This design was run with a modified .lib file in place of the original IHP SG13G2 PDK's. Gate delays, capacitances and power were changed (see the excerpt below), so these are not the results of the original IHP SG13G2. The PDK's .lef, .gds and wire RC files are unchanged.

## config.mk

```make
export PLATFORM = ihp-sg13g2
export DESIGN_NAME = fft_frame_sequencer_flat
export DESIGN_NICKNAME = d
export VERILOG_FILES = /design/src/rtl/fft_frame_sequencer_if.sv /design/src/rtl/fft_frame_sequencer.sv /design/src/flat_wrapper.sv
export SDC_FILE = /design/constraint.sdc
export NUM_CORES = 1
export LEC_CHECK = 0
export BUFFER_PORTS_ARGS = -buffer_cell sg13g2_buf_2
export CORE_ASPECT_RATIO = 0.6
export CORE_MARGIN = 24
export CORE_UTILIZATION = 60
export CTS_CLUSTER_DIAMETER = 150
export CTS_CLUSTER_SIZE = 7
export DETAILED_ROUTE_END_ITERATION = 12
export LIB_FILES = /design/modified/sg13g2_stdcell_typ_1p20V_25C.lib
export PLACE_DENSITY = 0.87
export SLEW_MARGIN = 20
export SYNTH_ARGS = -nofsm -noshare
export SYNTH_HDL_FRONTEND = slang
export SYNTH_SLANG_ARGS = --single-unit
```

## constraint.sdc

```tcl
create_clock -name clk -period 3.6 [get_ports clk]
set_clock_uncertainty 0.15 [all_clocks]
set_input_delay 0.72 -clock clk [delete_from_list [all_inputs] [get_ports clk]]
set_output_delay 0.72 -clock clk [all_outputs]
set_load 0.03 [all_outputs]
```

## src/rtl/fft_frame_sequencer_if.sv

```systemverilog
// Core-side port bundle of the FFT frame sequencer: sample stream into the
// pipelined FFT core and the core's output-bin indication coming back.
interface fft_frame_sequencer_if #(
    parameter int unsigned WIDTH = 16,
    parameter int unsigned NALL  = 9
);
    logic             core_en;
    logic [WIDTH-1:0] core_din;
    logic [NALL-1:0]  core_cnt;
    logic             fft_en;
    logic [NALL-1:0]  fft_cnt;

    modport master (
        output core_en, core_din, core_cnt,
        input  fft_en, fft_cnt
    );

    modport slave (
        input  core_en, core_din, core_cnt,
        output fft_en, fft_cnt
    );
endinterface

```

## src/rtl/fft_frame_sequencer.sv

```systemverilog
// Sample-strobe divider, frame packer and in-flight tracker in front of the FFT core.
// Optional DRAIN watchdog is compiled in when FFT_SEQ_WDOG_EN is defined.
module fft_frame_sequencer #(
    parameter int unsigned WIDTH  = 16,
    parameter int unsigned NALL   = 9,
    parameter logic [23:0] FDIV   = 24'd400000,
    parameter int unsigned FCNT_W = 16
) (
    input  logic                     clk,
    input  logic                     areset,
    input  logic                     start,
    input  logic                     stop,
    input  logic                     cont,
    input  logic                     clr_err,
    input  logic signed [WIDTH-1:0]  adc_data,
    output logic                     samp_tick,
    fft_frame_sequencer_if.master    core,
    output logic                     busy,
    output logic                     frame_done,
    output logic [FCNT_W-1:0]        frames_out,
    output logic                     overrun,
    output logic                     timeout
);

    typedef enum logic [1:0] {
        IDLE    = 2'd0,
        CAPTURE = 2'd1,
        DRAIN   = 2'd2
    } state_t;

    state_t                    state, state_nxt;
    logic [23:0]               div_cnt;
    logic [NALL-1:0]           idx;
    logic                      cont_r;
    logic                      stop_pend;
    logic [1:0]                inflight;
    logic                      core_en_r;
    logic signed [WIDTH-1:0]   core_din_r;
    logic [NALL-1:0]           core_cnt_r;

    logic                      tick;
    logic                      start_acq;
    logic                      frame_end;
    logic                      fft_hit;
    logic                      ovr_set;
    logic                      wd_fire;

    assign tick      = (state == CAPTURE) && (div_cnt == FDIV - 24'd1);
    assign frame_end = core_en_r && (core_cnt_r == '1);
    assign fft_hit   = core.fft_en && (core.fft_cnt == '1);
    assign ovr_set   = frame_end && !fft_hit && (inflight >= 2'd2);

    assign samp_tick     = tick;
    assign busy          = (state != IDLE);
    assign core.core_en  = core_en_r;
    assign core.core_din = core_din_r;
    assign core.core_cnt = core_cnt_r;

    always_ff @(posedge clk or negedge areset) begin
        if (!areset) state <= IDLE;
        else         state <= state_nxt;
    end

    always_comb begin
        state_nxt = state;
        start_acq = 1'b0;
        case (state)
            IDLE: begin
                if (start) begin
                    state_nxt = CAPTURE;
                    start_acq = 1'b1;
                end
            end
            CAPTURE: begin
                // A stop arriving in the frame-end cycle itself still ends the run.
                if (frame_end && !(cont_r && !stop_pend && !stop))
                    state_nxt = DRAIN;
            end
            DRAIN: begin
                if (inflight == 2'd0 || wd_fire)
                    state_nxt = IDLE;
            end
            default: state_nxt = IDLE;
        endcase
    end

    always_ff @(posedge clk or negedge areset) begin
        if (!areset) begin
            div_cnt    <= '0;
            idx        <= '0;
            cont_r     <= 1'b0;
            stop_pend  <= 1'b0;
            core_en_r  <= 1'b0;
            core_din_r <= '0;
            core_cnt_r <= '0;
        end else begin
            if (start_acq) begin
                div_cnt   <= '0;
                idx       <= '0;
                cont_r    <= cont;
                stop_pend <= 1'b0;
            end else if (state == CAPTURE) begin
                if (state_nxt == DRAIN || tick) div_cnt <= '0;
                else                            div_cnt <= div_cnt + 24'd1;
                if (stop) stop_pend <= 1'b1;
            end

            core_en_r <= tick;
            if (tick) begin
                core_din_r <= adc_data;
                core_cnt_r <= idx;
                idx        <= idx + NALL'(1);
            end
        end
    end

    always_ff @(posedge clk or negedge areset) begin
        if (!areset) begin
            inflight   <= '0;
            overrun    <= 1'b0;
            frame_done <= 1'b0;
            frames_out <= '0;
        end else begin
            // Coincident frame entry and exit cancel; entry at 2 saturates.
            if (wd_fire)
                inflight <= '0;
            else if (frame_end && !fft_hit) begin
                if (inflight < 2'd2) inflight <= inflight + 2'd1;
            end else if (fft_hit && !frame_end && inflight != 2'd0)
                inflight <= inflight - 2'd1;

            if (ovr_set)      overrun <= 1'b1;
            else if (clr_err) overrun <= 1'b0;

            frame_done <= fft_hit;
            if (fft_hit) frames_out <= frames_out + FCNT_W'(1);
        end
    end

`ifdef FFT_SEQ_WDOG_EN
    logic [NALL+2:0] wd_cnt;
    logic            timeout_r;

    assign wd_fire = (state == DRAIN) && (inflight != 2'd0) && (wd_cnt == '1) && !core.fft_en;
    assign timeout = timeout_r;

    always_ff @(posedge clk or negedge areset) begin
        if (!areset) begin
            wd_cnt    <= '0;
            timeout_r <= 1'b0;
        end else begin
            if (state != DRAIN || core.fft_en) wd_cnt <= '0;
            else                               wd_cnt <= wd_cnt + (NALL+3)'(1);

            if (wd_fire)      timeout_r <= 1'b1;
            else if (clr_err) timeout_r <= 1'b0;
        end
    end
`else
    assign wd_fire = 1'b0;
    assign timeout = 1'b0;
`endif

endmodule

```

## src/flat_wrapper.sv

```systemverilog
// flat-port wrapper written by rule: the top's interface ports become plain ports
module fft_frame_sequencer_flat 
#(
    parameter int unsigned WIDTH  = 16,
    parameter int unsigned NALL   = 9,
    parameter logic [23:0] FDIV   = 24'd400000,
    parameter int unsigned FCNT_W = 16
)
  (clk, areset, start, stop, cont, clr_err, adc_data, samp_tick, busy, frame_done, frames_out, overrun, timeout, core_core_en, core_core_din, core_core_cnt, core_fft_en, core_fft_cnt);
  fft_frame_sequencer_if #(.WIDTH(WIDTH), .NALL(NALL)) core_i ();
  input  logic clk;
  input  logic areset;
  input  logic start;
  input  logic stop;
  input  logic cont;
  input  logic clr_err;
  input  logic signed [WIDTH-1:0] adc_data;
  output logic samp_tick;
  output logic busy;
  output logic frame_done;
  output logic [FCNT_W-1:0] frames_out;
  output logic overrun;
  output logic timeout;
  output wire logic [$bits(core_i.core_en)-1:0] core_core_en;
  output wire logic [$bits(core_i.core_din)-1:0] core_core_din;
  output wire logic [$bits(core_i.core_cnt)-1:0] core_core_cnt;
  input wire logic [$bits(core_i.fft_en)-1:0] core_fft_en;
  input wire logic [$bits(core_i.fft_cnt)-1:0] core_fft_cnt;
  assign core_core_en = core_i.core_en;
  assign core_core_din = core_i.core_din;
  assign core_core_cnt = core_i.core_cnt;
  assign core_i.fft_en = core_fft_en;
  assign core_i.fft_cnt = core_fft_cnt;
  fft_frame_sequencer #(.WIDTH(WIDTH), .NALL(NALL), .FDIV(FDIV), .FCNT_W(FCNT_W)) u_core (.clk(clk), .areset(areset), .start(start), .stop(stop), .cont(cont), .clr_err(clr_err), .adc_data(adc_data), .samp_tick(samp_tick), .core(core_i), .busy(busy), .frame_done(frame_done), .frames_out(frames_out), .overrun(overrun), .timeout(timeout));
endmodule
```

## ihp-sg13g2_excerpts/config.mk

```make
# Some lines of ihp-sg13g2/config.mk
# The design's config.mk overrides what is set with ?=.
export DONT_USE_CELLS += \
sg13g2_lgcp_1 \
sg13g2_sighold \
sg13g2_slgcp_1 \
sg13g2_dfrbp_2
export IO_PLACER_V ?= Metal2
export IO_PLACER_H ?= Metal3
export MIN_ROUTING_LAYER    ?= Metal2
export MAX_ROUTING_LAYER    ?= Metal5
```

## ihp-sg13g2_excerpts/tech.lef

```lef
# Some lines of ihp-sg13g2/lef/sg13g2_tech.lef
LAYER Metal1
  TYPE ROUTING ;
  DIRECTION HORIZONTAL ;
  PITCH 0.42 ;
  WIDTH 0.16 ;
END Metal1
LAYER Metal2
  TYPE ROUTING ;
  DIRECTION VERTICAL ;
  PITCH 0.48 ;
  WIDTH 0.20 ;
END Metal2
LAYER Metal3
  TYPE ROUTING ;
  DIRECTION HORIZONTAL ;
  PITCH 0.42 ;
  WIDTH 0.20 ;
END Metal3
LAYER Metal4
  TYPE ROUTING ;
  DIRECTION VERTICAL ;
  PITCH 0.48 ;
  WIDTH 0.20 ;
END Metal4
LAYER Metal5
  TYPE ROUTING ;
  DIRECTION HORIZONTAL ;
  PITCH 0.42 ;
  WIDTH 0.20 ;
END Metal5
# Some lines of ihp-sg13g2/lef/sg13g2_stdcell.lef
SITE CoreSite
  CLASS CORE ;
  SIZE 0.48 BY 3.78 ;
END CoreSite
```

## ihp-sg13g2_excerpts/setRC.tcl

```tcl
# Some lines of ihp-sg13g2/setRC.tcl
# kohm/um and pF/um, for estimates until the routed wires are extracted.
set_layer_rc -layer Metal2 -resistance 2.53519E-03 -capacitance 1.69121E-04
set_layer_rc -layer Metal3 -resistance 1.54329E-03 -capacitance 1.82832E-04
set_layer_rc -layer Metal4 -resistance 6.31424E-04 -capacitance 1.66454E-04
set_layer_rc -layer Metal5 -resistance 6.84051E-04 -capacitance 8.57431E-05
set_wire_rc -signal -resistance 2.07259E-03 -capacitance 1.73072E-04
set_wire_rc -clock -resistance 2.48603E-03 -capacitance 1.44812E-04
```

## ihp-sg13g2_excerpts/modified/cells.lib

```liberty
/* modified .lib (not the original values) */
/* Excerpt of the modified library that the flow read. Cells: for some kinds of gate, the type with
   the most instances after synthesis (run 1). Some cells of the worst setup path after synthesis
   (run 1) are included. Delay tables are given for some arcs of that path, cut to the rows and
   columns near its slews and loads. Where several tables fit an arc's edges, the slowest sets its
   delay; tables that set no delay on this path are left out. The other tables are samples, cut to
   their first index points. Other cells, attributes and tables are omitted. */
/* /design/modified/sg13g2_stdcell_typ_1p20V_25C.lib (modified) */
library (sg13g2_stdcell_typ_1p20V_25C) {
  delay_model : table_lookup;
  capacitive_load_unit (1,pf);
  leakage_power_unit : "1pW";
  time_unit : "1ns";
  voltage_unit : "1V";
  nom_voltage : 1.2;
  power_lut_template (POWER_7x7ds1) {
    variable_1 : input_transition_time;
    variable_2 : total_output_net_capacitance;
  }
  lu_table_template (TIMING_DELAY_7x7ds1) {
    variable_1 : input_net_transition;
    variable_2 : total_output_net_capacitance;
  }
  power_lut_template (passive_POWER_7x1ds1) {
    variable_1 : input_transition_time;
  }
  cell (sg13g2_a21oi_1) {
    area : 9.072;
    cell_leakage_power : 162.557;
    pin (Y) {
      direction : "output";
      function : "!((A1*A2)+B1)";
      max_capacitance : 0.3;
      timing () {
        related_pin : "A1";
        timing_sense : negative_unate;
        timing_type : combinational;
        cell_rise (TIMING_DELAY_7x7ds1) {
          index_1 ("0.0186, 0.0966");
          index_2 ("0.001, 0.0234");
          values ( \
            "0.0520703, 0.19836", \
            "0.0806391, 0.23439" \
          );
        }
      }
    }
    pin (A1) {
      direction : "input";
      capacitance : 0.00217002;
    }
    pin (A2) {
      direction : "input";
      capacitance : 0.00219563;
    }
    pin (B1) {
      direction : "input";
      capacitance : 0.00207237;
    }
  }
  cell (sg13g2_and2_1) {
    area : 9.072;
    cell_leakage_power : 231.185;
    pin (X) {
      direction : "output";
      function : "(A*B)";
      max_capacitance : 0.3;
      timing () {
        related_pin : "A";
        timing_sense : positive_unate;
        timing_type : combinational;
        cell_rise (TIMING_DELAY_7x7ds1) {
          index_1 ("0.0186, 0.0966, 0.174");
          index_2 ("0.001, 0.0234");
          values ( \
            "0.102098, 0.208026", \
            "0.15167, 0.259097", \
            "0.184201, 0.2929" \
          );
        }
      }
    }
    pin (A) {
      direction : "input";
      capacitance : 0.00183064;
    }
    pin (B) {
      direction : "input";
      capacitance : 0.00182601;
    }
  }
  cell (sg13g2_buf_4) {
    area : 14.5152;
    cell_leakage_power : 418.319;
    pin (X) {
      direction : "output";
      function : "A";
      max_capacitance : 1.2;
      timing () {
        related_pin : "A";
        timing_sense : positive_unate;
        timing_type : combinational;
        cell_fall (TIMING_DELAY_7x7ds1) {
          index_1 ("0.0186, 0.0966, 0.174");
          index_2 ("0.001, 0.0936");
          values ( \
            "0.098038, 0.198834", \
            "0.156757, 0.259136", \
            "0.195504, 0.301159" \
          );
        }
      }
    }
    pin (A) {
      direction : "input";
      capacitance : 0.00273959;
    }
  }
  cell (sg13g2_dfrbpq_1) {
    area : 48.9888;
    cell_leakage_power : 1056.77;
    pin (Q) {
      direction : "output";
      function : "IQ";
      max_capacitance : 0.3;
      timing () {
        related_pin : "CLK";
        timing_sense : non_unate;
        timing_type : rising_edge;
        cell_rise (TIMING_DELAY_7x7ds1) {
          index_1 ("0.0186, 0.0966, 0.174");
          index_2 ("0.001, 0.0234");
          values ( \
            "0.221963, 0.31461", \
            "0.275314, 0.368777", \
            "0.311764, 0.405055" \
          );
        }
      }
    }
    pin (CLK) {
      direction : "input";
      capacitance : 0.00274198;
      internal_power () {
        rise_power (passive_POWER_7x1ds1) {
          index_1 ("0.0186, 0.0966");
          values ( \
            "0.0141399, 0.0136454" \
          );
        }
      }
    }
    pin (D) {
      direction : "input";
      capacitance : 0.00140542;
    }
    pin (RESET_B) {
      direction : "input";
      capacitance : 0.00503579;
    }
    ff (IQ,IQN) {
      clear : "RESET_B'";
      clocked_on : "CLK";
      next_state : "D";
    }
  }
  cell (sg13g2_inv_1) {
    area : 5.4432;
    cell_leakage_power : 115.296;
    pin (Y) {
      direction : "output";
      function : "!(A)";
      max_capacitance : 0.3;
      timing () {
        related_pin : "A";
        timing_sense : negative_unate;
        timing_type : combinational;
        cell_rise (TIMING_DELAY_7x7ds1) {
          index_1 ("0.0186, 0.0966");
          index_2 ("0.001, 0.0234, 0.039");
          values ( \
            "0.0236494, 0.0976314, 0.147358", \
            "0.0458084, 0.146486, 0.198193" \
          );
        }
      }
    }
    pin (A) {
      direction : "input";
      capacitance : 0.00197854;
    }
  }
  cell (sg13g2_mux2_1) {
    area : 18.144;
    cell_leakage_power : 332.558;
    pin (X) {
      direction : "output";
      function : "(!S*A0)+(S*A1)";
      max_capacitance : 0.3;
      timing () {
        related_pin : "A0";
        timing_sense : positive_unate;
        timing_type : combinational;
        cell_rise (TIMING_DELAY_7x7ds1) {
          index_1 ("0.0186, 0.0966");
          index_2 ("0.001, 0.0234, 0.039");
          values ( \
            "0.0762072, 0.144328, 0.187146", \
            "0.110464, 0.178905, 0.221816" \
          );
        }
      }
      internal_power () {
        related_pin : "S";
        rise_power (POWER_7x7ds1) {
          index_1 ("0.0186, 0.0966");
          index_2 ("0.001, 0.0234");
          values ( \
            "0.0110737, 0.011538", \
            "0.0109622, 0.011403" \
          );
        }
      }
    }
    pin (A0) {
      direction : "input";
      capacitance : 0.00258591;
    }
    pin (A1) {
      direction : "input";
      capacitance : 0.00268269;
    }
    pin (S) {
      direction : "input";
      capacitance : 0.00469679;
    }
  }
  cell (sg13g2_nand2_1) {
    area : 7.2576;
    cell_leakage_power : 200.677;
    pin (Y) {
      direction : "output";
      function : "!(A*B)";
      max_capacitance : 0.3;
      internal_power () {
        related_pin : "B";
        rise_power (POWER_7x7ds1) {
          index_1 ("0.0186, 0.0966, 0.174");
          index_2 ("0.001, 0.0234, 0.039");
          values ( \
            "0.00268541, 0.00288852, 0.00285454", \
            "0.0024754, 0.00270112, 0.00270827", \
            "0.00263556, 0.00261622, 0.00266731" \
          );
        }
      }
    }
    pin (A) {
      direction : "input";
      capacitance : 0.00199129;
    }
    pin (B) {
      direction : "input";
      capacitance : 0.0020549;
    }
  }
  cell (sg13g2_nand4_1) {
    area : 10.8864;
    pin (Y) {
      direction : "output";
      function : "!(A*B*C*D)";
      max_capacitance : 0.3;
      timing () {
        related_pin : "D";
        timing_sense : negative_unate;
        timing_type : combinational;
        cell_fall (TIMING_DELAY_7x7ds1) {
          index_1 ("0.0186, 0.0966, 0.174");
          index_2 ("0.001, 0.0234");
          values ( \
            "0.105355, 0.33133", \
            "0.138168, 0.368281", \
            "0.160655, 0.398064" \
          );
        }
      }
    }
    pin (A) {
      direction : "input";
      capacitance : 0.00198101;
    }
    pin (B) {
      direction : "input";
      capacitance : 0.00207713;
    }
    pin (C) {
      direction : "input";
      capacitance : 0.00209006;
    }
    pin (D) {
      direction : "input";
      capacitance : 0.00206954;
    }
  }
  cell (sg13g2_nor2_1) {
    area : 7.2576;
    cell_leakage_power : 135.995;
    pin (Y) {
      direction : "output";
      function : "!(A+B)";
      max_capacitance : 0.3;
    }
    pin (A) {
      direction : "input";
      capacitance : 0.00288865;
    }
    pin (B) {
      direction : "input";
      capacitance : 0.00277311;
    }
  }
  cell (sg13g2_nor3_1) {
    area : 9.072;
    pin (Y) {
      direction : "output";
      function : "!(A+B+C)";
      max_capacitance : 0.3;
      timing () {
        related_pin : "C";
        timing_sense : negative_unate;
        timing_type : combinational;
        cell_rise (TIMING_DELAY_7x7ds1) {
          index_1 ("0.0966, 0.174");
          index_2 ("0.001, 0.0234");
          values ( \
            "0.0839244, 0.299586", \
            "0.101218, 0.331429" \
          );
        }
      }
    }
    pin (A) {
      direction : "input";
      capacitance : 0.00286043;
    }
    pin (B) {
      direction : "input";
      capacitance : 0.00287115;
    }
    pin (C) {
      direction : "input";
      capacitance : 0.00275382;
    }
  }
  cell (sg13g2_o21ai_1) {
    area : 9.072;
    cell_leakage_power : 246.948;
    pin (Y) {
      direction : "output";
      function : "!((A1+A2)*B1)";
      max_capacitance : 0.3;
      timing () {
        related_pin : "A1";
        timing_sense : negative_unate;
        timing_type : combinational;
        cell_rise (TIMING_DELAY_7x7ds1) {
          index_1 ("0.0186, 0.0966");
          index_2 ("0.001, 0.0234, 0.039");
          values ( \
            "0.0828835, 0.277297, 0.41042", \
            "0.118232, 0.31748, 0.450953" \
          );
        }
      }
    }
    pin (A1) {
      direction : "input";
      capacitance : 0.00340527;
    }
    pin (A2) {
      direction : "input";
      capacitance : 0.00337401;
    }
    pin (B1) {
      direction : "input";
      capacitance : 0.00324173;
    }
  }
  cell (sg13g2_or2_1) {
    area : 9.072;
    cell_leakage_power : 268.854;
    pin (X) {
      direction : "output";
      function : "(A+B)";
      max_capacitance : 0.3;
    }
    pin (A) {
      direction : "input";
      capacitance : 0.00229594;
    }
    pin (B) {
      direction : "input";
      capacitance : 0.00213632;
    }
  }
  cell (sg13g2_or4_1) {
    area : 14.5152;
    pin (X) {
      direction : "output";
      function : "(A+B+C+D)";
      max_capacitance : 0.3;
      timing () {
        related_pin : "D";
        timing_sense : positive_unate;
        timing_type : combinational;
        cell_fall (TIMING_DELAY_7x7ds1) {
          index_1 ("0.0186, 0.0966, 0.174");
          index_2 ("0.001, 0.0234, 0.039");
          values ( \
            "0.242033, 0.391195, 0.463256", \
            "0.286511, 0.436281, 0.507689", \
            "0.327743, 0.4782, 0.550132" \
          );
        }
      }
    }
    pin (A) {
      direction : "input";
      capacitance : 0.0024067;
    }
    pin (B) {
      direction : "input";
      capacitance : 0.00232235;
    }
    pin (C) {
      direction : "input";
      capacitance : 0.00229188;
    }
    pin (D) {
      direction : "input";
      capacitance : 0.00221553;
    }
  }
  cell (sg13g2_tielo) {
    area : 7.2576;
    cell_leakage_power : 81.5657;
    pin (L_LO) {
      direction : "output";
      function : "0";
    }
  }
  cell (sg13g2_xnor2_1) {
    area : 14.5152;
    cell_leakage_power : 481.074;
    pin (Y) {
      direction : "output";
      function : "!(A^B)";
      max_capacitance : 0.3;
    }
    pin (A) {
      direction : "input";
      capacitance : 0.00460987;
    }
    pin (B) {
      direction : "input";
      capacitance : 0.00417241;
    }
  }
  cell (sg13g2_xor2_1) {
    area : 14.5152;
    pin (X) {
      direction : "output";
      function : "(A^B)";
      max_capacitance : 0.3;
      timing () {
        related_pin : "B";
        timing_sense : positive_unate;
        timing_type : combinational;
        when : "!A";
        cell_rise (TIMING_DELAY_7x7ds1) {
          index_1 ("0.0966, 0.174, 0.3294");
          index_2 ("0.001, 0.0234, 0.039");
          values ( \
            "0.191117, 0.426305, 0.587626", \
            "0.229442, 0.464767, 0.626069", \
            "0.286027, 0.52193, 0.683617" \
          );
        }
      }
    }
    pin (A) {
      direction : "input";
      capacitance : 0.00471112;
    }
    pin (B) {
      direction : "input";
      capacitance : 0.0042112;
    }
  }
}
```

Results with the modified .lib:
Use of the excerpt's cells after synthesis (run 1)

Instances and area:

| cell type        | number | area of all instances (sq um) |
|---|---|---|
| dfrbpq_1         | 83     | 4066.1 |
| mux2_1           | 34     | 616.9 |
| nand2_1          | 32     | 232.2 |
| nor2_1           | 29     | 210.5 |
| inv_1            | 23     | 125.2 |
| nand4_1          | 19     | 206.8 |
| xnor2_1          | 16     | 232.2 |
| o21ai_1          | 14     | 127.0 |
| nor3_1           | 13     | 117.9 |
| xor2_1           | 12     | 174.2 |
| a21oi_1          | 11     | 99.8 |
| and2_1           | 10     | 90.7 |
| buf_4            | 5      | 72.6 |
| or2_1            | 3      | 27.2 |
| or4_1            | 1      | 14.5 |
| tielo            | 1      | 7.3 |
| other types (14) | 80     | 868.9 |
| all cells        | 386    | 7290.0 |

Slew, load and delay along the worst setup path after synthesis (run 1)

Ideal clock, no wire load.

Path type: in2reg
Arrival at the input port: 0.7200 ns

Arcs:

| cell type | pins   | edge in and out | slew at the input (ns) | output load (pF) | cell delay (ns) | arrival at the output (ns) |
|---|---|---|---|---|---|---|
| nand4_1   | D to Y | rise to fall    | 0.0000                 | 0.0021           | 0.1088          | 0.8288 |
| or4_1     | D to X | fall to fall    | 0.0786                 | 0.0026           | 0.2871          | 1.1158 |
| buf_4     | A to X | fall to fall    | 0.0705                 | 0.0244           | 0.1629          | 1.2787 |
| or2_1     | A to X | fall to fall    | 0.0549                 | 0.0122           | 0.2391          | 1.5178 |
| nor3_1    | C to Y | fall to rise    | 0.0974                 | 0.0043           | 0.1157          | 1.6335 |
| xor2_1    | B to X | rise to rise    | 0.1090                 | 0.0014           | 0.2014          | 1.8349 |

Arrival time: 1.8349 ns
Data required time: 3.2454 ns
Slack: 1.4105 ns

Results with the modified .lib:
==> results.yml, run 1 <==
placed_design:
  placed_area_um2: 8040
  dp_hpwl_um: 11100
  gp_congestion: 0.554
  io_buffers: 77
sta:
  drv_fanout: 1
  fmax_mhz: 337
  grt_setup_unrepaired: "false"
  fin_crit_ns: 2.96
  slew_headroom_pct: 78.3
  fin_crit_sh_pct: 82.4
  drv_slew: 0
  fin_tns_setup_ns: 0
  hold_viol_final: 0
  finalSetupViolCount: 0
  tightest_slew_ns: 0.543
floorplanning:
  num_io_pins: 79
  design.die.area_um2: 25400
  fp.dieW_um: 190
  tap_cells: 0
  die_h_um: 133
  core_um2: 11300
  row_count: 21
  initial_core_util_pct: 64.6
worst_setup_path:
  cp-start-kind: "flop"
  cp_data_required_time_ns: 2.73
  worstPathCellList: "nand4_1 -> nor2_1 -> and4_1 -> buf_2"
  path_depth: 4
  critPathSlowestCell: "nand4_1"
  cp-endpoint: "samp_tick"
  r2r-end: "u_core.core.core_din[12]"
  r2r_slack_ns: 0.96
  startpoint: "u_core.div_cnt[1]"
  criticalPathCategory: "flop to output port"
  path_buf_inv: 1
  cp_top_family: "simple AND/OR/NAND/NOR gates"
  reg2regPathDepth: 7
  critPathCaptureType: "output port"
  r2r-start: "u_core.div_cnt[1]"
  worst-path-max-fanout: 7
  worstPathArrival_ns: 2.09
  slowest_delay_ns: 0.51
synthesis:
  yosysMostFrequentCell: "dfrbpq_1"
  yosys_warnings: 1
  netlist_top_cells_count: "83 x dfrbpq_1, 34 x mux2_1, 32 x nand2_1"
  synthesis.nets: 418
  synth_top_flop_cell: "dfrbpq_1"
  synth-seq-area-share_pct: 55.8
  netlist.area_leader.share_pct: 55.8
  yosys.area.top_type: "dfrbpq_1"
  synth_cells: 386
  synth.ff_latch_count: 83
  synth_cell_type_count: 30
  syn_area_um2: 7290
  ys_top_cells_by_area: "dfrbpq_1 56%, mux2_1 8.5%, nand3_1 3.4%"
  postSynthAreaPerCell_um2: 18.9
drt:
  dr.pass1.iters: 4
  ant_nets: 0
  via_per_inst: 6.67
  vias: 3389
  route.detailed.drc: 0
  wirelength_um: 15700
  routedWlPerCell_um: 30.9
  drtIter0Drc: 233
global_routing:
  overflow: 0
  track_usage_pct: 8.42
  grt_pass1_vias: 3469
  grt_max_degree: 17
  grt_first_pass_wirelength_um: 24200
  antenna_found_initial: 0
cells_and_area:
  fillers: 386
  multi_input_area_um2: 2920
  num_antenna_cells: 0
  seq_area_um2: 4070
  final_nets: 529
  fin_area_um2: 8980
  drive_gt1_share_pct: 22.0
  area_delta_synth_final_pct: 23.2
clocking:
  htree_levels: 4
  cts_root_buf: "buf_8"
  cts_buffer_depth: 2
  cts_tree: "done"
  clk_pin_slew_ns: 0.05
  cts_sinks: 83
  post_cts.repair.setup_buffers: 0
  hold_buffers: 0
  cts_resized: 0
  cts-buffers-inserted: 17
  clock_latency_ns: 0.44
hold_path:
  worstHoldPathType: "flop to flop"
job:
  drv_cap: 0
pwr:
  p_per_area_nw_per_um2: 341
  power.leakage_uw: 0.353
  ir_worst_vdd_mv: 3.64
status:
  status: "complete, but fails checks"
  violations: "fanout limit"
[final cells by class]
| type | count | area share, % |
|---|---|---|
| multi-input combinational | 264 | 32.6 |
| clock buffer | 30 | 10.4 |
| inverter | 23 | 1.39 |
| tie | 1 | 0.0808 |
| sequential | 83 | 45.3 |
| timing repair buffer | 107 | 10.2 |
[power by group]
| part | switching, µW | internal, µW |
|---|---|---|
| Sequential | 31.8 | 1650 |
| Combinational | 58.9 | 52.8 |
| Clock | 281 | 983 |
| Total | 372 | 2690 |
[per-layer routing]
layer | up-vias | GRT usage (%) | wire length, µm
Metal1 | 1646 | - | -
Metal2 | 1600 | 20.5 | 7480
Metal3 | 140 | 13.9 | 7410
Metal4 | 3 | 0 | 747
Metal5 | - | 0 | 47
[worst register-to-register path: cells and delay by family (launching register included)]
kind          cells  stage delay (ns)
buf+inv           3             0.86
mux               1             0.18
flops             1             0.32
simple gates      3             0.97
[state kept, by name (all words and copies together), names as in the netlist]
signal / count
u_core.stop_pend: 1
u_core.frame_done: 1
u_core.core.core_din: 16
u_core.frames_out: 16
u_core.core.core_en: 1
u_core.cont_r: 1
u_core.inflight: 2
u_core.core.core_cnt: 9
u_core.overrun: 1
u_core.state: 2
u_core.div_cnt: 24
u_core.idx: 9
[cells in the final DEF, fill, tap and decap left out]
| cell | instances |
|---|---|
| buf_2 | 79 |
| buf_1 | 28 |
| nor3_1 | 13 |
| mux2_1 | 34 |
| tielo | 1 |
| and2_1 | 10 |
| dfrbpq_1 | 83 |
| buf_4 | 13 |
| and4_1 | 6 |
| a22oi_1 | 6 |
| buf_16 | 16 |
| o21ai_1 | 14 |
| or2_1 | 3 |
| nor3_2 | 1 |
| xor2_1 | 12 |
| nor4_1 | 8 |
| a21oi_1 | 11 |
| or3_1 | 2 |
| nor2b_1 | 4 |
| or4_1 | 1 |
| inv_1 | 23 |
| xnor2_1 | 16 |
| nor2_1 | 29 |
| a21o_1 | 7 |
| nand4_1 | 19 |
| nand3b_1 | 4 |
| nor4_2 | 2 |
| nand2b_1 | 3 |
| nand3_1 | 27 |
| buf_8 | 1 |
| nand2_1 | 32 |
[per-stage QoR]
| step | std cells | power [µW] | utilization, % | setup slack (ns) | hold slack (ns) |
|---|---|---|---|---|---|
| 2_1_floorplan | 386 | 1760 | - | 1.41 | 0.217 |
| 3_3_place_gp | 478 | 1810 | 71.3 | 1.20 | 0.234 |
| 3_5_place_dp | 478 | 1810 | 71.3 | 1.03 | 0.242 |
| 4_1_cts | 508 | 3060 | 79.6 | 0.664 | 0.264 |
| 5_1_grt | 508 | 3120 | 79.6 | 0.510 | 0.282 |
| 6_report | 508 | 3060 | 79.6 | 0.635 | 0.261 |
[how the worst min path moves through the flow]
stage / startpoint / to / slack (ns) / cells past startpoint
CTS: u_core.stop_pend / u_core.stop_pend / 0.26 / 2
global placement: u_core.stop_pend / u_core.stop_pend / 0.23 / 2
global route: u_core.core.core_din[6] / u_core.core.core_din[6] / 0.28 / 1
finish: u_core.core.core_din[7] / u_core.core.core_din[7] / 0.26 / 1
detailed placement: u_core.core.core_din[4] / u_core.core.core_din[4] / 0.24 / 1
floorplan: u_core.stop_pend / u_core.stop_pend / 0.22 / 2
[cells by family after synthesis]
kind of cell	after synthesis	share of synthesized area (%)
DFF	83	55.8
muxes	34	8.46
and+or+nand+nor	164	20.8
other	1	0.0996
xor gates and xnor gates	28	5.58
buffers and inverters	38	4.03
AOI/OAI and AO/OA	38	5.22
Power figures use the tool's default switching activity.
==> inputs of run 2 (changes only) <==
--- a/config.mk
+++ b/config.mk
@@ -5,15 +5,16 @@
 export SDC_FILE = /design/constraint.sdc
 export NUM_CORES = 1
 export LEC_CHECK = 0
+export ABC_AREA = 1
 export BUFFER_PORTS_ARGS = -buffer_cell sg13g2_buf_2
 export CORE_ASPECT_RATIO = 0.6
 export CORE_MARGIN = 24
-export CORE_UTILIZATION = 60
+export CORE_UTILIZATION = 55
 export CTS_CLUSTER_DIAMETER = 150
 export CTS_CLUSTER_SIZE = 7
 export DETAILED_ROUTE_END_ITERATION = 12
 export LIB_FILES = /design/modified/sg13g2_stdcell_typ_1p20V_25C.lib
-export PLACE_DENSITY = 0.87
+export PLACE_DENSITY = 0.81
 export SLEW_MARGIN = 20
 export SYNTH_ARGS = -nofsm -noshare
 export SYNTH_HDL_FRONTEND = slang
==> constraint.sdc (replaced) <==
create_clock -name clk -period 2.8 [get_ports clk]
set_clock_uncertainty 0.15 [all_clocks]
set_input_delay 0.56 -clock clk [delete_from_list [all_inputs] [get_ports clk]]
set_output_delay 0.56 -clock clk [all_outputs]
set_load 0.03 [all_outputs]
Results with the modified .lib:
==> run 2 against run 1 <==
Against the previous run:
- the run still ends with fanout limit unresolved
- critical path type unchanged
- via count fell by 4.4%
- global-route usage shrank 1.4 points
- sequential share of layout area rose by 0.65 points
- synthesized cell count grew 13%
- die area up 4.6%
- first-iteration DRC count is 12% lower
- setup slack worse by 0.37 ns
- highest routed layer is now Metal4
- critical endpoint unchanged
- design area down 1.4%
- synthesized area down 2.3%
- largest power group unchanged
- final cell count rose by 10%
==> results.yml, run 2 <==
sta:
  grt_setup_unrepaired: "false"
  setup_slack_ns: 0.267
  hold_viol_final: 0
  fin_tns_setup_ns: 0
  fin_crit_sh_pct: 90.5
  fmax_mhz: 395
  slew_headroom_pct: 83.9
  fin_crit_ns: 2.53
  finalSetupViolCount: 0
  tightest_slew_ns: 0.403
  drv_fanout: 1
  drv_slew: 0
worst_setup_path:
  critPathCaptureType: "output port"
  cp_data_required_time_ns: 2.09
  worst-path-max-fanout: 8
  worstPathArrival_ns: 1.82
  critPathSlowestCell: "dfrbpq_1"
  worstPathCellList: "nand3_1 -> nor2b_1 -> nand4_1 -> nor3_1 -> nand2_2 -> inv_2 -> buf_2"
  slowest_delay_ns: 0.27
  cp-start-kind: "flop"
  r2r-start: "u_core.div_cnt[1]"
  criticalPathCategory: "flop to output port"
  startpoint: "u_core.div_cnt[1]"
clocking:
  cts_sinks: 83
  hold_buffers: 0
  cts_buffer_depth: 2
  cts_tree: "done"
  post_cts.repair.setup_buffers: 0
  htree_levels: 4
  clk_pin_slew_ns: 0.05
  cts_resized: 0
  clock_latency_ns: 0.43
  cts_root_buf: "buf_8"
  cts-buffers-inserted: 17
floorplanning:
  row_count: 22
  num_io_pins: 79
  die_h_um: 136
  tap_cells: 0
  core_um2: 12200
  design.die.area_um2: 26500
  initial_core_util_pct: 58.3
  fp.dieW_um: 195
cells_and_area:
  drive_gt1_share_pct: 22.9
  postLayoutCoreUtil_pct: 72.5
  final_nets: 580
  most-common-layout-cells: "83 x dfrbpq_1, 77 x buf_2, 72 x inv_1"
  top_register: "u_core.div_cnt"
  num_antenna_cells: 0
  largest_register_ffs: 24
  fillers: 537
  layout_commonest_cell: "dfrbpq_1"
  area_delta_synth_final_pct: 24.2
status:
  status: "complete, but fails checks"
  violations: "fanout limit"
pwr:
  swShare_pct: 12.5
  internal_power_uw: 3530
  p_per_area_nw_per_um2: 456
  ir_worst_vdd_mv: 15.2
  clkPwrFrac_pct: 39.7
  pwr-share-seq_pct: 54.4
  pwr-share-comb_pct: 5.9
  power.leakage_uw: 0.424
  p_sw_uw: 505
hold_path:
  worstHoldPathType: "input pin to flop"
  holdCritStartpoint: "adc_data[15]"
drt:
  via_per_inst: 5.80
  ant_nets: 0
  routedWlPerCell_um: 24.4
  drtIter0Drc: 206
  dr.pass1.iters: 4
  vias: 3241
  wirelength_um: 13700
  route.detailed.drc: 0
synthesis:
  syn_area_um2: 7130
  synthesis.nets: 467
  yosys.area.top_type: "dfrbpq_1"
  synth_cells: 435
  synth_top_flop_cell: "dfrbpq_1"
  yosys_warnings: 1
  netlist_top_cells_count: "83 x dfrbpq_1, 72 x inv_1, 58 x nand2_1"
  synth_cell_type_count: 27
  synth.ff_latch_count: 83
  ys_top_cells_by_area: "dfrbpq_1 57%, nand2_1 5.9%, nor2_1 5.6%"
  synth-seq-area-share_pct: 57.1
  netlist.area_leader.share_pct: 57.1
  postSynthAreaPerCell_um2: 16.4
  yosysMostFrequentCell: "dfrbpq_1"
global_routing:
  grt_first_pass_wirelength_um: 20900
  track_usage_pct: 7.01
  grt_pass1_vias: 3304
  overflow: 0
  grt_max_degree: 17
  antenna_found_initial: 0
placed_design:
  io_buffers: 77
  gp_congestion: 0.565
  dp_slack_ns: 0.435
  dp_hpwl_um: 10900
job:
  drv_cap: 0
==> run 2: cell count changes after synthesis, moves of 11 or more <==
cell,delta
nand3_1,-18
o21ai_1,+11
nor2_1,+26
inv_1,+49
nor3_1,+24
nand2_1,+26
mux2_1,-17
==> run 2: cell type report <==
class                           count  area, µm²  share of cell area [%]
Sequential cell                    83       4070                    45.9
Multi-Input combinational cell    268       2550                    28.8
Clock buffer                       30        938                    10.6
Timing Repair Buffer              102        880                    9.94
Inverter                           75        414                    4.67
Tie cell                            1       7.26                  0.0820
==> run 2: worst max-delay path: cells and delay by family (launching register included) <==
kind,cells,cell delay (ns)
buffers and inverters,2,0.35
DFF,1,0.27
and+or+nand+nor,5,0.76
==> run 2: cells by family after synthesis <==
family | Yosys count | synth area share (%)
simple gates | 199 | 23.6
flops | 83 | 57.1
buf+inv | 83 | 7.08
compound gates | 38 | 4.94
mux | 17 | 4.33
xor+xnor | 14 | 2.85
other cells | 1 | 0.102
==> run 2: power groups by stage <==
stage | Clock (µW) | Combinational (µW) | Sequential [µW]
floorplan | 0 | 142 | 2230
global placement | 0 | 227 | 2220
detailed placement | 0 | 234 | 2230
CTS | 1620 | 236 | 2200
global route | 1670 | 262 | 2200
finish | 1600 | 236 | 2200
==> run 2: metrics by stage <==
step | power [µW] | hold WS, ns | area [µm²] | cells
global route | 4130 | 0.177 | 8850 | 559
finish | 4040 | 0.213 | 8850 | 559
CTS | 4050 | 0.194 | 8850 | 559
global placement | 2450 | 0.235 | 7910 | 529
detailed placement | 2460 | 0.236 | 7910 | 529
floorplan | 2370 | 0.220 | 7130 | 435
==> run 2: final timing paths <==
path	end	slack, ns	depth (start not counted)
min in group asynchronous	u_core.stop_pend	0.64	2
min	u_core.core.core_din[15]	0.21	2
min reg2reg	u_core.div_cnt[13]	0.26	2
max reg2reg	u_core.core.core_cnt[1]	0.49	10
max in group asynchronous	u_core.core.core_din[4]	1.30	3
max	samp_tick	0.27	7
==> run 2: routing by layer <==
layer / global-route usage (%) / up-vias / wire length, µm
Metal2: 16.5 / 1477 / 6690
Metal4: 0.0696 / 0 / 364
Metal5: 0 / - / 0
Metal3: 12.1 / 69 / 6620
Metal1: - / 1695 / -
==> inputs of run 3 (changes only) <==
--- a/config.mk
+++ b/config.mk
@@ -5,16 +5,16 @@
 export SDC_FILE = /design/constraint.sdc
 export NUM_CORES = 1
 export LEC_CHECK = 0
-export ABC_AREA = 1
 export BUFFER_PORTS_ARGS = -buffer_cell sg13g2_buf_2
+export CAP_MARGIN = 20
 export CORE_ASPECT_RATIO = 0.6
 export CORE_MARGIN = 24
-export CORE_UTILIZATION = 55
+export CORE_UTILIZATION = 56
 export CTS_CLUSTER_DIAMETER = 150
 export CTS_CLUSTER_SIZE = 7
 export DETAILED_ROUTE_END_ITERATION = 12
 export LIB_FILES = /design/modified/sg13g2_stdcell_typ_1p20V_25C.lib
-export PLACE_DENSITY = 0.81
+export PLACE_DENSITY = 0.82
 export SLEW_MARGIN = 20
 export SYNTH_ARGS = -nofsm -noshare
 export SYNTH_HDL_FRONTEND = slang
Results with the modified .lib:
==> run 3 against run 2 <==
Against the previous run:
- the run still ends with fanout limit unresolved
- total power down 2.9%
- flip-flop and latch count stayed put
- final cell count shrank 8.1%
- sequential power decreased by 2%
==> results.yml, run 3 (same netlist as run 1, synthesis figures left out) <==
cells_and_area:
  fin_cells: 514
  final_nets: 535
  area_delta_synth_final_pct: 24.0
  top_register: "u_core.div_cnt"
  largest_register_ffs: 24
  layout_commonest_cell: "dfrbpq_1"
  fillers: 493
  drive_gt1_share_pct: 21.8
  num_antenna_cells: 0
  most-common-layout-cells: "83 x dfrbpq_1, 77 x buf_2, 34 x mux2_1, 34 x buf_1, 32 x nand2_1"
clocking:
  clock_latency_ns: 0.43
  cts_root_buf: "buf_8"
  htree_levels: 4
  cts_sinks: 83
  cts_tree: "done"
  clk_pin_slew_ns: 0.05
  cts_buffer_depth: 2
  cts-buffers-inserted: 17
  hold_buffers: 0
global_routing:
  grt_first_pass_wirelength_um: 22200
  track_usage_pct: 7.37
  grt_pass1_vias: 3270
  grt_max_degree: 17
  antenna_found_initial: 0
  overflow: 0
sta:
  slew_headroom_pct: 78.2
  whs_ns: 0.213
  fin_tns_setup_ns: 0
  drv_fanout: 1
  grt_setup_unrepaired: "false"
  hold_viol_final: 0
  tightest_slew_ns: 0.546
  fmax_mhz: 383
  fin_crit_ns: 2.61
  fin_crit_sh_pct: 93.2
  drv_slew: 0
  finalSetupViolCount: 0
  setup_slack_ns: 0.191
status:
  status: "complete, but fails checks"
  violations: "fanout limit"
worst_setup_path:
  worst-path-max-fanout: 5
  reg2regPathDepth: 7
  r2r-end: "u_core.idx[5]"
  cp-start-kind: "flop"
  critPathCaptureType: "output port"
  criticalPathCategory: "flop to output port"
  r2r-start: "u_core.div_cnt[0]"
  cp_data_required_time_ns: 2.09
  r2r_slack_ns: 0.22
  worstPathArrival_ns: 1.90
drt:
  wirelength_um: 14400
  metal3_length_um: 6470
  vias: 3217
  routedWlPerCell_um: 28.0
  via_per_inst: 6.26
  dr.pass1.iters: 4
  drtIter0Drc: 204
  drt-metal2-wl_um: 7420
  route.detailed.drc: 0
  wl_metal4_um: 486
  top_layer: "Metal4"
  ant_nets: 0
pwr:
  swShare_pct: 11.8
  p_sw_uw: 461
  pwr-share-comb_pct: 3.8
  clkPwrFrac_pct: 41.1
  power_uw: 3920
  power.leakage_uw: 0.421
  pwr-share-seq_pct: 55.1
  ir_worst_vdd_mv: 8.16
  internal_power_uw: 3460
  p_per_area_nw_per_um2: 434
floorplanning:
  die_h_um: 136
  fp.dieW_um: 195
  initial_core_util_pct: 59.7
  tap_cells: 0
  core_um2: 12200
  num_io_pins: 79
  row_count: 22
  design.die.area_um2: 26600
placed_design:
  gp_congestion: 0.586
  dp_hpwl_um: 11000
  dp_cells: 482
  io_buffers: 77
  dp_slack_ns: 0.375
hold_path:
  holdCritStartpoint: "adc_data[7]"
  hold_end: "u_core.core.core_din[7]"
  worstHoldPathType: "input pin to flop"
  whs_path_depth: 2
job:
  drv_cap: 0
==> run 3: changes by cell type in the layout (fill, tap and decap cells not counted), moves of 9 or more <==
cell	before	now
mux2_1	17	34
o21ai_1	25	14
inv_1	72	23
and2_1	0	10
nor2_1	55	29
nand2_1	58	32
nor3_1	37	13
buf_1	25	34
xor2_1	2	12
nand3_1	9	27
==> run 3: routing by layer <==
layer,up-vias,global-route usage [%]
Metal1,1656,-
Metal2,1472,18.5
Metal3,89,11.8
Metal4,0,0.0520
Metal5,-,0
==> run 3: repair_timing <==
item	CTS	global route
setup buffers	0	2
setup endpoints to repair	0	1
resized for setup	0	3
==> run 3: critical path: stages, from the launching register on <==
cell and delay, ns:
dfrbpq_1 0.31, nand4_1 0.31, buf_8 0.25, nor2_1 0.09
and4_1 0.28, buf_4 0.22
==> run 3: worst max-delay path by stage <==
stage | startpoint | end | slack [ns] | cells after the start
3_3_place_gp | u_core.div_cnt[19] | u_core.idx[6] | 0.54 | 7
4_1_cts | u_core.div_cnt[1] | samp_tick | 0.12 | 5
2_1_floorplan | core_fft_en | u_core.frames_out[7] | 0.77 | 6
5_1_grt | u_core.div_cnt[0] | u_core.idx[6] | 0.003 | 7
6_report | u_core.div_cnt[0] | samp_tick | 0.19 | 5
3_5_place_dp | u_core.div_cnt[14] | u_core.idx[6] | 0.37 | 7
==> run 3: power groups by stage <==
stage	clock, µW	sequential (µW)	combinational, µW
finish	1610	2160	149
global placement	0	2190	137
detailed placement	0	2190	145
CTS	1630	2160	146
floorplan	0	2190	70.1
global route	1680	2170	165
==> run 3: per-stage QoR <==
| step | cell area, µm² | util, % |
|---|---|---|
| floorplan | 7290 | - |
| global placement | 8070 | 66.1 |
| detailed placement | 8070 | 66.1 |
| CTS | 9010 | 73.7 |
| global route | 9040 | 74.0 |
| finish | 9040 | 74.0 |
==> run 3: layout make-up <==
cell class	count	area (µm²)	share of cell area [%]
Tie cell	1	7.26	0.0803
Clock buffer	30	938	10.4
Sequential cell	83	4070	45.0
Inverter	23	125	1.38
Multi-Input combinational cell	264	2920	32.3
Timing Repair Buffer	113	983	10.9
